File: config.mk
export PLATFORM = ihp-sg13g2
export DESIGN_NAME = nbit_piso_serializer
export DESIGN_NICKNAME = d
export VERILOG_FILES = /design/src/rtl/nbit_piso_serializer.sv
export SDC_FILE = /design/constraint.sdc
export NUM_CORES = 1
export LEC_CHECK = 0
export BUFFER_PORTS_ARGS = -buffer_cell sg13g2_buf_4
export CORE_MARGIN = 20
export CORE_UTILIZATION = 45
export CTS_CLUSTER_DIAMETER = 150
export DETAILED_ROUTE_END_ITERATION = 7
export GPL_TIMING_DRIVEN = 1
export PLACE_DENSITY = 0.69
export SLEW_MARGIN = 20
export SYNTH_ARGS = -nofsm -noshare
export SYNTH_HDL_FRONTEND = slang
export SYNTH_SLANG_ARGS = --single-unit
File: constraint.sdc
create_clock -name clk -period 1.13 [get_ports clk]
set_input_delay 0.1695 -clock clk [delete_from_list [all_inputs] [get_ports clk]]
set_output_delay 0.1695 -clock clk [all_outputs]
set_load 0.05 [all_outputs]
File: src/rtl/nbit_piso_serializer.sv
// Parallel-in serial-out word serializer, LSB first, advancing one bit per
// shared-slot tick (global_counter == 15).
module nbit_piso_serializer #(
  parameter int N = 16
) (
  input  logic                     clk,
  input  logic                     rst,
  input  logic [4:0]               global_counter,
  input  logic                     load_valid,
  input  logic [N-1:0]             load_data,
  output logic                     load_ready,
  output logic                     serial_out,
  output logic                     serial_valid,
  output logic [$clog2(N+1)-1:0]   bits_sent,
  output logic                     word_done
);

  localparam int              BW   = $clog2(N+1);
  localparam logic [4:0]      TICK = 5'd15;
  localparam logic [BW-1:0]   LAST = BW'(N - 1);

  typedef enum logic {IDLE, SHIFT} state_t;

  state_t        state_q, state_d;
  logic [N-1:0]  shreg_q, shreg_d;
  logic [BW-1:0] bits_sent_q, bits_sent_d;
  logic          serial_valid_q, serial_valid_d;
  logic          load_ready_q, load_ready_d;
  logic          word_done_q, word_done_d;

  always_ff @(posedge clk or posedge rst) begin
    if (rst) begin
      state_q        <= IDLE;
      shreg_q        <= '0;
      bits_sent_q    <= '0;
      serial_valid_q <= 1'b0;
      load_ready_q   <= 1'b1;
      word_done_q    <= 1'b0;
    end else begin
      state_q        <= state_d;
      shreg_q        <= shreg_d;
      bits_sent_q    <= bits_sent_d;
      serial_valid_q <= serial_valid_d;
      load_ready_q   <= load_ready_d;
      word_done_q    <= word_done_d;
    end
  end

  // Bit 0 of the shift register is the serial line; it is cleared whenever
  // the block is idle so serial_out reads 0 there without a separate flop.
  always_comb begin
    state_d        = state_q;
    shreg_d        = shreg_q;
    bits_sent_d    = bits_sent_q;
    serial_valid_d = serial_valid_q;
    load_ready_d   = load_ready_q;
    word_done_d    = 1'b0;

    unique case (state_q)
      IDLE: begin
        bits_sent_d    = '0;
        serial_valid_d = 1'b0;
        load_ready_d   = 1'b1;
        if (load_valid) begin
          state_d        = SHIFT;
          shreg_d        = load_data;
          serial_valid_d = 1'b1;
          load_ready_d   = 1'b0;
        end
      end

      SHIFT: begin
        if (global_counter == TICK) begin
          shreg_d     = {1'b0, shreg_q[N-1:1]};
          bits_sent_d = bits_sent_q + BW'(1);
          // bits_sent shows N for the word_done cycle, then drops to 0.
          if (bits_sent_q == LAST) begin
            state_d        = IDLE;
            shreg_d        = '0;
            serial_valid_d = 1'b0;
            load_ready_d   = 1'b1;
            word_done_d    = 1'b1;
          end
        end
      end

      default: begin
        state_d = IDLE;
      end
    endcase
  end

  assign load_ready   = load_ready_q;
  assign serial_out   = shreg_q[0];
  assign serial_valid = serial_valid_q;
  assign bits_sent    = bits_sent_q;
  assign word_done    = word_done_q;

endmodule
* After elaboration in Yosys (flattened, before gate mapping)
Index checks and enable logic that the tools add are counted.
** Storage, ports and cells
- Register bits :: 25
- Bits of input ports :: 24
- Output and inout bits :: 9
- Logic and storage cells :: 35
** Operators by class
- Add/subtract/negate cells :: 1
- Equality and inequality tests :: 5
- Mux-type cells :: 20
- Bitwise gates (word level) :: 1
- Reductions and logical operators :: 2
** Operator list (count)
- two-way mux 16 bit :: 2
- case mux 16 bit (2 select lines) :: 1
- two-way mux 15 bit :: 1
- two-way mux 1 bit :: 11
- equality test 5 x 4 -> 1 bit (second input constant) :: 2
- case mux 5 bit (2 select lines) :: 1
- case mux 1 bit (2 select lines) :: 3
- adder 5 x 1 -> 5 bit (second input constant) :: 1
- two-way mux 5 bit :: 1
- inequality test 2 x 1 -> 1 bit (second input constant) :: 2
- AND reduction 2 bit :: 2
- inequality test 2 bit (second input constant) :: 1
- inverter 1 bit :: 1

* Depth between registers and ports, before layout
Gate-level depths: netlist of the first run.
- Word-level depth :: 4
- Gate-level depth with buffers :: 7
- Gate-level depth less buffers :: 4

* Worst setup path after synthesis of the first run
No wires, ideal clock.
- Path type :: register to register
- Start :: register bits_sent_q[2], in the netlist bits_sent[2]
- End :: register shreg_q[0]
- Setup time :: 0.128 ns
- Arrival :: 0.891 ns
- Setup slack :: 0.111 ns
- Cell stages (with the launch flop) :: 6
- Buffers on the path :: 1
- Period minus slack after synthesis :: 1.019 ns
- Cells stage by stage :: dfrbpq_1 and3_1 a21oi_1 buf_1 nand2_1 a22oi_1
** Between the ends
- Cells in the longest elaborated chain, start to end :: 4
** Ends and longest elaborated chain
- from (decl) :: line 26 : logic [BW-1:0] bits_sent_q, bits_sent_d;
- from (signal assigned) :: line 42 : bits_sent_q <= bits_sent_d;
- equality test 5 x 4 -> 1 bit :: line 77 : if (bits_sent_q == LAST) begin
- two-way mux 15 bit :: line 77
- two-way mux 16 bit :: line 73 : if (global_counter == TICK) begin
- case mux 16 bit (2 select lines) :: line 59 : unique case (state_q)
- to (signal assigned) :: line 41 : shreg_q <= shreg_d;
- to (decl) :: line 25 : logic [N-1:0] shreg_q, shreg_d;
No other way between the ends. The select of a mux whose other input is x is not followed.
A chain may end at the register's enable or synchronous reset.

* Worst setup path in the final report of the first run
- Start :: register state_q
- End :: register shreg_q[0]
** Between the ends
- Cells in the longest elaborated chain, start to end :: 3
- Elaborated cells between the ends (all ways) :: 5
- Classes of those cells :: eq/ne: 2; mux: 1; bitwise: 1; reduce/logical: 1
** Ends and longest elaborated chain
- from (decl) :: line 24 : state_t state_q, state_d;
- from (signal assigned) :: line 40 : state_q <= state_d;
- inverter 1 bit
- inequality test 2 bit (no source line)
- AND reduction 2 bit (no source line)
Several ways; a longest one is shown, not always the timed one.

==> results of run 1 <==
==> worst max-delay path: stages, from the launching register on <==
cell and delay [ps]:
dfrbpq_1 210, inv_2 60, or4_1 220, buf_2 120
buf_1 150, o21ai_1 70, a22oi_1 90
==> flip-flops by register name, indices dropped and copies added (netlist names) <==
signal and count:
bits_sent 5, load_ready 1, word_done 1, state_q 1, shreg_q 16, serial_valid 1
==> per-stage QoR <==
step | cells | setup WS (ps) | utilization [%] | power [uW]
3_5_place_dp | 174 | 48.88 | 60.37 | 2018
2_1_floorplan | 134 | 111.1 | - | 1834
6_report | 182 | 86.76 | 62.35 | 2361
5_1_grt | 182 | 14.19 | 62.35 | 2463
3_3_place_gp | 174 | 89.12 | 60.37 | 1994
4_1_cts | 182 | 98.66 | 62.35 | 2376
==> metal layers <==
metal   share of wire, %  vias up  global-route usage (%)  wire length [um]
Metal1                 -      559                       -                 -
Metal2                57      469                   13.63              2438
Metal3                43        6                   7.888              1841
Metal4              0.28        0                       0                12
Metal5                 0        -                       0                 0
==> worst max-delay path by stage <==
stage | startpoint | end | slack (ps) | depth (start not counted)
2_1_floorplan | bits_sent[2]$_DFFE_PP0P_ | shreg_q[0]$_DFFE_PP0P_ | 110 | 5
3_3_place_gp | global_counter[4] | shreg_q[5]$_DFFE_PP0P_ | 90 | 7
3_5_place_dp | global_counter[4] | shreg_q[0]$_DFFE_PP0P_ | 50 | 7
4_1_cts | state_q$_DFF_PP0_ | shreg_q[0]$_DFFE_PP0P_ | 100 | 6
5_1_grt | state_q$_DFF_PP0_ | shreg_q[0]$_DFFE_PP0P_ | 10 | 6
6_report | state_q$_DFF_PP0_ | shreg_q[0]$_DFFE_PP0P_ | 90 | 6
==> cell type report <==
| class | instances | area (sq um) |
|---|---|---|
| clock buffers | 5 | 72.58 |
| clock inverters | 3 | 16.33 |
| fillers | 235 | 1684 |
| inverters | 21 | 116.1 |
| multi-input cells | 81 | 776.6 |
| flip-flops and latches | 25 | 1225 |
| repair buffers | 47 | 582.4 |
==> cells by family after synthesis <==
logic type	after synthesis
DFF	25
and+or+nand+nor	40
buffers and inverters	28
xor gates and xnor gates	5
muxes	1
AOI/OAI and AO/OA	35
==> report_power, final <==
| group | internal [uW] | total, uW | switching [uW] |
|---|---|---|---|
| clock | 172 | 360 | 188 |
| combinational | 201 | 450 | 250 |
| sequential | 1470 | 1550 | 83.2 |
==> cells in the final DEF (no fill, tap or decap), drive strengths merged <==
master   n
buf     52
dfrbpq  25
inv     24
nand2   21
o21ai   19
a22oi   15
nor2     6
xnor2    4
nor4     3
and2     2
nand3    2
nand2b   1
nor3     1
or3      1
and3     1
nor2b    1
or4      1
a21oi    1
mux2     1
xor2     1
==> qor.csv, run 1 <==
stage;metric;value;unit
timing;drv_fanout;0;
synth;synth_area;0.002201;sq mm
setup_path;end_kind;flip-flop;
worst_hold_path;hold_depth;3;
global_route;grt_pass1_vias;1079;
timing;finalSetupViolations;0;
die;dieArea;0.01209;sq mm
routing;drt-total-wl;4292;um
clock_network;clkSinkCount;25;
cells_and_area;layout.nets;205;
worst_hold_path;min-delay-start;load_data[15];
timing;tns;0;ps
die;design.core.area;0.004473;sq mm
setup_path;cp.required;1190;ps
global_route;grt_util_all_layers;5.192;%
cells_and_area;postLayoutCellArea;0.002789;sq mm
global_route;grt_first_pass_wirelength;6998;um
cells_and_area;antenna_cells;0;
synth;synth_cell_types;25;
synth;synthCells;134;
cells_and_area;syn2layout_area_growth;26.71;%
clock_network;post-cts-setup-buffer-count;0;
routing;drc;0;
routing;drtPass1Iterations;4;
timing;worst_pin_slew;210.5;ps
die;ioPinCount;33;
placement;place_area;0.002700;sq mm
die;die_w;109.9;um
synth;syn-num-nets;158;
synth;synth_comb_area_leader;compound AO/OA/AOI/OAI gates;
setup_path;critPathLaunchType;flip-flop;
die;rows;17;
setup_path;cp_max_fo;8;
routing;drt_first_iter_violations;49;
outcome;status;complete, no violations;
timing;post-route-period-util;92.32;%
worst_hold_path;hp-class;input pin to flip-flop;
routing;ant_nets;0;
synth;yosysWarnings;1;
setup_path;r2r-end;shreg_q[0]$_DFFE_PP0P_;
synth;synth_common_cells;dfrbpq_1 (25), inv_1 (20), nand2_1 (20);
die;taps;0;
clock_network;ctsLongestPathBuffers;2;
die;die-height;109.9;um
synth;yosys.area.top_type;dfrbpq_1;
run;cap_violations;0;
synth;yosys.area_share.simple;15.50;%
timing;maxSlewViolCount;0;
global_route;grt_antenna_before_repair;0;
timing;hold_viol_final;0;
synth;synth_seq_area_share;55.66;%
synth;yosysMostFrequentCell;dfrbpq_1;
timing;clock.fmax;958.6;MHz
clock_network;cts_made_buffers;5;
synth;syn_avg_cell_area;16.42;sq um
clock_network;clk_latency;190;ps
setup_path;r2r-start;state_q$_DFF_PP0_;
global_route;grt_max_degree;9;
timing;relSlewSlack;91.61;%
setup_path;r2r_slack;90;ps
timing;skew;6.229;ps
clock_network;cts_resized;0;
clock_network;cts_tree;done;
pwr;p_leak;0.1233;uW
setup_path;crit_type;flip-flop to flip-flop;
synth;synth_area_leaders;dfrbpq_1 (56%), o21ai_1 (7.8%), a22oi_1 (7.4%), nand2_1 (6.6%), inv_1 (4.9%);
timing;finalCriticalPeriod;1043;ps
synth;synth_xor_area_share;3.298;%
synth;synth-compound-area-share;15.64;%
synth;synth.area.mux_share;0.8246;%
clock_network;clkTransAtPathRegs;50;ps
global_route;overflow;0;
clock_network;clockRootBuffer;buf_4;
pwr;ir_drop;0.008192;V
clock_network;ctsHoldBuffers;0;
placement;place_hpwl;3581;um
pwr;p_per_area;846.7;mW/mm^2
routing;wl_per_cell;23.58;um
placement;place_congestion;0.4963;
synth;synth_seq_cells;25;
worst_hold_path;holdPathEnd;shreg_q[15]$_DFFE_PP0P_;
synth;yosysTopAreaCellShare;55.66;%
timing;hold_ws;158.4;ps
routing;via_per_inst;5.681;
synth;synth_ff_type;dfrbpq_1;
clock_network;htreeDepth;2;
setup_path;reg2reg_depth;6;
setup_path;cp.arrival;1100;ps
placement;portBuffers;32;
cells_and_area;drive_gt1_share;24.73;%
timing;rsz0062_at_grt;no;
die;initial_core_util;49.21;%
routing;vias;1034;
Note: power is estimated with default switching activity, not from simulation.
==> inputs of run 2 (changes only) <==
Settings changed: CAP_MARGIN from default to 25, CELL_PAD_IN_SITES_DETAIL_PLACEMENT from default to 0, CELL_PAD_IN_SITES_GLOBAL_PLACEMENT from default to 1, CORE_UTILIZATION 45 to 41, PLACE_DENSITY 0.69 to 0.79.
==> run 2 against run 1 <==
Compared with the run above:
- first-iteration DRC count fell by 20%
- combinational power about the same
- sequential share of layout area down 0.40 points
- final cell count grew 1.1%
- largest cell class unchanged
- via count is 3.4% lower
- fmax is 0.39% higher
- critical path depth stayed put
- global-route usage is 0.16 points lower
==> qor.csv, run 2 (synthesis results as in run 1) <==
stage;metric;value;unit;change
die;die_w;113.3;um;+3.0%
global_route;grt_util_all_layers;5.036;%;-0.16 points
pwr;ir_drop;0.005323;V;-35%
clock_network;cts_tree;done;;
timing;relSlewSlack;92.49;%;+0.89 points
die;taps;0;;unchanged
cells_and_area;multi_input_area;782.0;sq um;+0.70%
global_route;overflow;0;;unchanged
worst_hold_path;hold_depth;3;;unchanged
timing;tns;0;ps;unchanged
timing;hold_viol_final;0;;unchanged
clock_network;post-cts-setup-buffer-count;0;;unchanged
routing;wl_per_cell;23.73;um;+0.64%
timing;skew;0.8305;ps;-5.398 ps
cells_and_area;largest_reg_flops;16;;unchanged
cells_and_area;regArea;0.001225;sq mm;unchanged
die;initial_core_util;44.33;%;-4.9 points
die;ioPinCount;33;;unchanged
placement;post-place-cells;176;;+1.1%
setup_path;cp.arrival;1110;ps;about the same
cells_and_area;layout.nets;207;;+0.98%
clock_network;clockRootBuffer;buf_4;;
cells_and_area;final_cell_mix;buf_4 (38), dfrbpq_1 (25), inv_1 (23), nand2_1 (20), o21ai_1 (19);;
routing;drt-total-wl;4367;um;+1.7%
global_route;grt_max_degree;9;;unchanged
routing;drtPass1Iterations;4;;unchanged
global_route;grt_first_pass_wirelength;6825;um;-2.5%
placement;portBuffers;32;;unchanged
setup_path;crit_type;flip-flop to flip-flop;;
timing;rsz0062_at_grt;no;;
cells_and_area;nFillCells;287;;+22%
setup_path;cp_max_fo;6;;-2
clock_network;clk_latency;190;ps;about the same
setup_path;end_kind;flip-flop;;
routing;via_per_inst;5.429;;-4.4%
pwr;p_leak;0.1506;uW;+22%
placement;place_hpwl;3546;um;-0.97%
routing;drc;0;;unchanged
outcome;status;complete, no violations;;
clock_network;cts_resized;0;;unchanged
timing;post-route-period-util;91.96;%;-0.36 points
routing;ant_nets;0;;unchanged
setup_path;reg2reg_depth;6;;unchanged
cells_and_area;syn2layout_area_growth;27.86;%;
worst_hold_path;hp-class;input pin to flip-flop;;
timing;maxSlewViolCount;0;;unchanged
clock_network;cts_made_buffers;5;;unchanged
die;dieArea;0.01283;sq mm;+6.2%
cells_and_area;drive_gt1_share;25.00;%;+0.27 points
cells_and_area;layout.cells.non_filler;184;;+1.1%
setup_path;cp.required;1200;ps;about the same
run;cap_violations;0;;unchanged
timing;finalCriticalPeriod;1039;ps;-4.065 ps
global_route;grt_pass1_vias;1090;;+1.0%
die;rows;18;;+1
timing;clock.fmax;962.3;MHz;+0.39%
die;die-height;113.3;um;+3.0%
setup_path;path_cells;inv_2 > or4_1 > buf_1 > buf_2 > o21ai_1 > a22oi_1;;
clock_network;clkTransAtPathRegs;50;ps;about the same
timing;drv_fanout;0;;unchanged
cells_and_area;top_register;shreg_q;;
cells_and_area;final_common_cell;buf_4;;
clock_network;ctsHoldBuffers;0;;unchanged
clock_network;htreeDepth;2;;unchanged
timing;worst_pin_slew;188.2;ps;-22.21 ps
routing;vias;999;;-3.4%
setup_path;cp_slowest_cell;or4_1;;
routing;drt_first_iter_violations;39;;-20%
global_route;grt_antenna_before_repair;0;;unchanged
die;design.core.area;0.004964;sq mm;+11%
placement;place_congestion;0.4910;;-1.1%
pwr;p_per_area;838.4;mW/mm^2;-0.98%
cells_and_area;antenna_cells;0;;unchanged
clock_network;clkSinkCount;25;;unchanged
clock_network;ctsLongestPathBuffers;2;;unchanged
timing;finalSetupViolations;0;;unchanged
setup_path;critPathMaxStageDelay;230;ps;about the same
setup_path;critPathLaunchType;flip-flop;;
## run 2: cell types whose count changed in the layout (fill, tap and decap cells not counted), sizes merged
cell,delta
buf,+2
## run 2: per-stage QoR
step | cell area [sq um] | hold WS (ps) | total power, uW | worst slack, ps | util (%)
floorplan | 2201 | 263.4 | 1834 | 111.1 | -
global placement | 2718 | 274.4 | 1993 | 107.2 | 54.75
detailed placement | 2718 | 275.8 | 2014 | 37.63 | 54.75
CTS | 2807 | 147.6 | 2375 | 64.05 | 56.54
global route | 2814 | 145.9 | 2456 | 15.90 | 56.69
finish | 2814 | 149.4 | 2359 | 90.82 | 56.69
## run 2: worst max-delay path, delay by kind of cell (launching register included)
family	cells	cell delay (ps)
buffers and inverters	3	320
AND/OR/NAND/NOR	1	230
flip-flops	1	210
AO/OA/AOI/OAI	2	160
## run 2: worst paths after layout
path	startpoint	endpoint	slack (ps)
setup reg to reg	state_q$_DFF_PP0_	shreg_q[10]$_DFFE_PP0P_	90
hold / removal	load_data[15]	shreg_q[15]$_DFFE_PP0P_	150
min in group asynchronous	rst	load_ready$_DFFE_PP1P_	310
max in group asynchronous	rst	shreg_q[11]$_DFFE_PP0P_	580
setup / recovery	state_q$_DFF_PP0_	shreg_q[10]$_DFFE_PP0P_	90
hold reg to reg	shreg_q[7]$_DFFE_PP0P_	shreg_q[6]$_DFFE_PP0P_	290
## run 2: where the power goes
group / total (uW) / switching, uW / internal [uW]
clock network: 364 / 192 / 171
registers: 1540 / 76.6 / 1470
logic: 451 / 248 / 203
total: 2360 / 517 / 1840
## run 2: layer usage
layer / global-route usage [%] / vias up / routed length [um]
Metal5: 0 / - / 0
Metal4: 0 / 0 / 9
Metal3: 7.212 / 4 / 1778
Metal2: 13.79 / 430 / 2580
Metal1: - / 565 / -
## run 2: layout make-up
type | instances | area share (%)
clock buffer | 5 | 2.579
clock inverter | 3 | 0.5803
inverter | 21 | 4.126
multi-input combinational | 81 | 27.79
sequential | 25 | 43.52
timing repair buffer | 49 | 21.41
==> inputs of run 3 (changes only) <==
==> constraint.sdc (replaced) <==
create_clock -name clk -period 1.13 [get_ports clk]
set_input_delay 0.226 -clock clk [delete_from_list [all_inputs] [get_ports clk]]
set_output_delay 0.226 -clock clk [all_outputs]
set_load 0.05 [all_outputs]
==> run 3 against run 2 <==
Compared with the run above:
- routed wire length decreased by 1.8%
- worst hold slack improved by 60 ps
- critical path type unchanged
- clock power about the same
- sequential cell count unchanged
- largest power group unchanged
==> qor.csv, run 3 (synthesis results as in run 1) <==
stage;metric;value;unit;change
worst_hold_path;hp-class;input pin to flip-flop;;
die;rows;18;;unchanged
pwr;switching_power;518.6;uW;+0.34%
worst_hold_path;hold_depth;3;;unchanged
clock_network;ctsHoldBuffers;0;;unchanged
timing;skew;4.741;ps;+3.911 ps
setup_path;critPathLaunchType;flip-flop;;
timing;rsz0062_at_grt;no;;
clock_network;post-cts-setup-buffer-count;0;;unchanged
clock_network;clk_latency;190;ps;about the same
die;ioPinCount;33;;unchanged
global_route;grt_antenna_before_repair;0;;unchanged
placement;place_area;0.002718;sq mm;unchanged
setup_path;cp_max_fo;7;;+1
global_route;overflow;0;;unchanged
cells_and_area;layout.nets;206;;-0.48%
cells_and_area;postLayoutCellArea;0.002807;sq mm;-0.26%
setup_path;cp_slowest_cell;dfrbpq_1;;
cells_and_area;multi_input_area;776.6;sq um;-0.70%
routing;via_per_inst;5.639;;+3.9%
placement;portBuffers;32;;unchanged
timing;tns;0;ps;unchanged
clock_network;htreeDepth;2;;unchanged
setup_path;reg2reg_depth;6;;unchanged
global_route;use_metal4;0;%;unchanged
setup_path;critPathMaxStageDelay;200;ps;-30 ps
cells_and_area;final_cell_mix;buf_4 (39), dfrbpq_1 (25), inv_1 (23), nand2_1 (20), o21ai_1 (19);;
pwr;pwr-share-seq;65.6;%;about the same
clock_network;clkSinkCount;25;;unchanged
setup_path;r2r-end;shreg_q[1]$_DFFE_PP0P_;;
global_route;busiest_layer;Metal2;;
cells_and_area;nFillCells;284;;-1.0%
global_route;grt_max_degree;9;;unchanged
global_route;grt_use_metal3;7.584;%;+0.37 points
setup_path;r2r-start;state_q$_DFF_PP0_;;
global_route;grt_first_pass_wirelength;7077;um;+3.7%
timing;maxSlewViolCount;0;;unchanged
routing;vias;1032;;+3.3%
cells_and_area;regArea;0.001225;sq mm;unchanged
die;dieArea;0.01283;sq mm;unchanged
outcome;status;complete, no violations;;
clock_network;ctsLongestPathBuffers;2;;unchanged
pwr;pwr-share-comb;19.0;%;about the same
cells_and_area;syn2layout_area_growth;27.54;%;
die;initial_core_util;44.33;%;unchanged
routing;wl_per_cell;23.44;um;-1.2%
setup_path;critical-path-top-delay-family;buffers and inverters;;
global_route;grt_util_all_layers;5.127;%;+0.090 points
global_route;grt_use_metal2;13.72;%;-0.076 points
setup_path;end_kind;flip-flop;;
placement;place_hpwl;3441;um;-3.0%
setup_path;crit_type;flip-flop to flip-flop;;
die;taps;0;;unchanged
cells_and_area;drive_gt1_share;24.59;%;-0.41 points
pwr;p_per_area;840.7;mW/mm^2;+0.28%
routing;ant_nets;0;;unchanged
global_route;grt_pass1_vias;1142;;+4.8%
pwr;p_leak;0.1509;uW;+0.22%
die;design.core.area;0.004964;sq mm;unchanged
cells_and_area;antenna_cells;0;;unchanged
setup_path;r2r_slack;130;ps;+40 ps
worst_hold_path;holdPathEnd;shreg_q[15]$_DFFE_PP0P_;;
setup_path;crit_top_cell;buf_1;;
clock_network;clockRootBuffer;buf_4;;
clock_network;clkTransAtPathRegs;50;ps;about the same
timing;post-route-period-util;88.48;%;-3.5 points
pwr;power_frac_clock;15.4;%;about the same
cells_and_area;final_common_cell;buf_4;;
cells_and_area;top_register;shreg_q;;
timing;finalSetupViolations;0;;unchanged
timing;relSlewSlack;91.53;%;-0.96 points
routing;drc;0;;unchanged
cells_and_area;largest_reg_flops;16;;unchanged
timing;finalCriticalPeriod;999.8;ps;-39.33 ps
timing;drv_fanout;0;;unchanged
worst_hold_path;min-delay-start;load_data[15];;
run;cap_violations;0;;unchanged
setup_path;cp.arrival;1070;ps;-40 ps
setup_path;critical_path_buf_inv_count;3;;unchanged
clock_network;cts_resized;0;;unchanged
routing;drtPass1Iterations;4;;unchanged
placement;place_congestion;0.4913;;about the same
clock_network;cts_tree;done;;
setup_path;cp.required;1200;ps;about the same
timing;hold_viol_final;0;;unchanged
routing;drt-total-wl;4289;um;-1.8%
clock_network;cts_made_buffers;5;;unchanged
die;die_w;113.3;um;unchanged
setup_path;path_cells;inv_2 > buf_1 > nand2_1 > buf_1 > o21ai_1 > a22oi_1;;
pwr;power.share.switching;21.98;%;+0.070 points
pwr;intPower;1841;uW;about the same
timing;clock.fmax;1000;MHz;+3.9%
routing;drt_first_iter_violations;53;;+36%
pwr;ir_drop;0.007416;V;+39%
die;die-height;113.3;um;unchanged
timing;worst_pin_slew;212.3;ps;+24.11 ps
-- run 3: tightest hold or removal path, stage by stage --
cell and delay, ps:
buf_4 60, inv_1 30, o21ai_1 60
-- run 3: layer usage --
metal	wire [um]	share of wire, %
Metal2	2428	57
Metal3	1815	42
Metal4	44	1.0
Metal5	0	0
-- run 3: how the worst max path moves through the flow --
stage | cells past startpoint | slack (ps) | end | start
finish | 6 | 130 | shreg_q[1]$_DFFE_PP0P_ | state_q$_DFF_PP0_
global route | 6 | 30 | shreg_q[1]$_DFFE_PP0P_ | state_q$_DFF_PP0_
CTS | 6 | 140 | shreg_q[13]$_DFFE_PP0P_ | state_q$_DFF_PP0_
detailed placement | 7 | 50 | shreg_q[14]$_DFFE_PP0P_ | global_counter[4]
global placement | 7 | 90 | shreg_q[5]$_DFFE_PP0P_ | global_counter[4]
floorplan | 7 | 110 | shreg_q[0]$_DFFE_PP0P_ | global_counter[4]
-- run 3: cell type report --
cell class / instances / area share, %
Multi-Input combinational cell: 81 / 27.67
Inverter: 21 / 4.137
Clock inverter: 3 / 0.5818
Clock buffer: 5 / 2.586
Timing Repair Buffer: 48 / 21.40
Sequential cell: 25 / 43.63
-- run 3: power groups by stage --
| stage | clock [uW] | sequential (uW) | combinational [uW] |
|---|---|---|---|
| after floorplan | 0 | 1590 | 241 |
| after global placement | 0 | 1560 | 437 |
| after detailed placement | 0 | 1560 | 450 |
| after CTS | 373 | 1550 | 452 |
| after global routing | 408 | 1560 | 502 |
| final | 365 | 1550 | 448 |
-- run 3: through the flow --
step / instances / worst slack, ps / utilization (%) / hold WS [ps] / total power (uW)
final: 183 / 130.2 / 56.54 / 209.7 / 2360
after global routing: 183 / 34.66 / 56.54 / 199.4 / 2470
after CTS: 183 / 138.7 / 56.54 / 205.4 / 2374
after detailed placement: 175 / 49.92 / 54.75 / 276.9 / 2012
after global placement: 175 / 92.12 / 54.75 / 274.5 / 1994
after floorplan: 134 / 109.2 / - / 263.4 / 1834
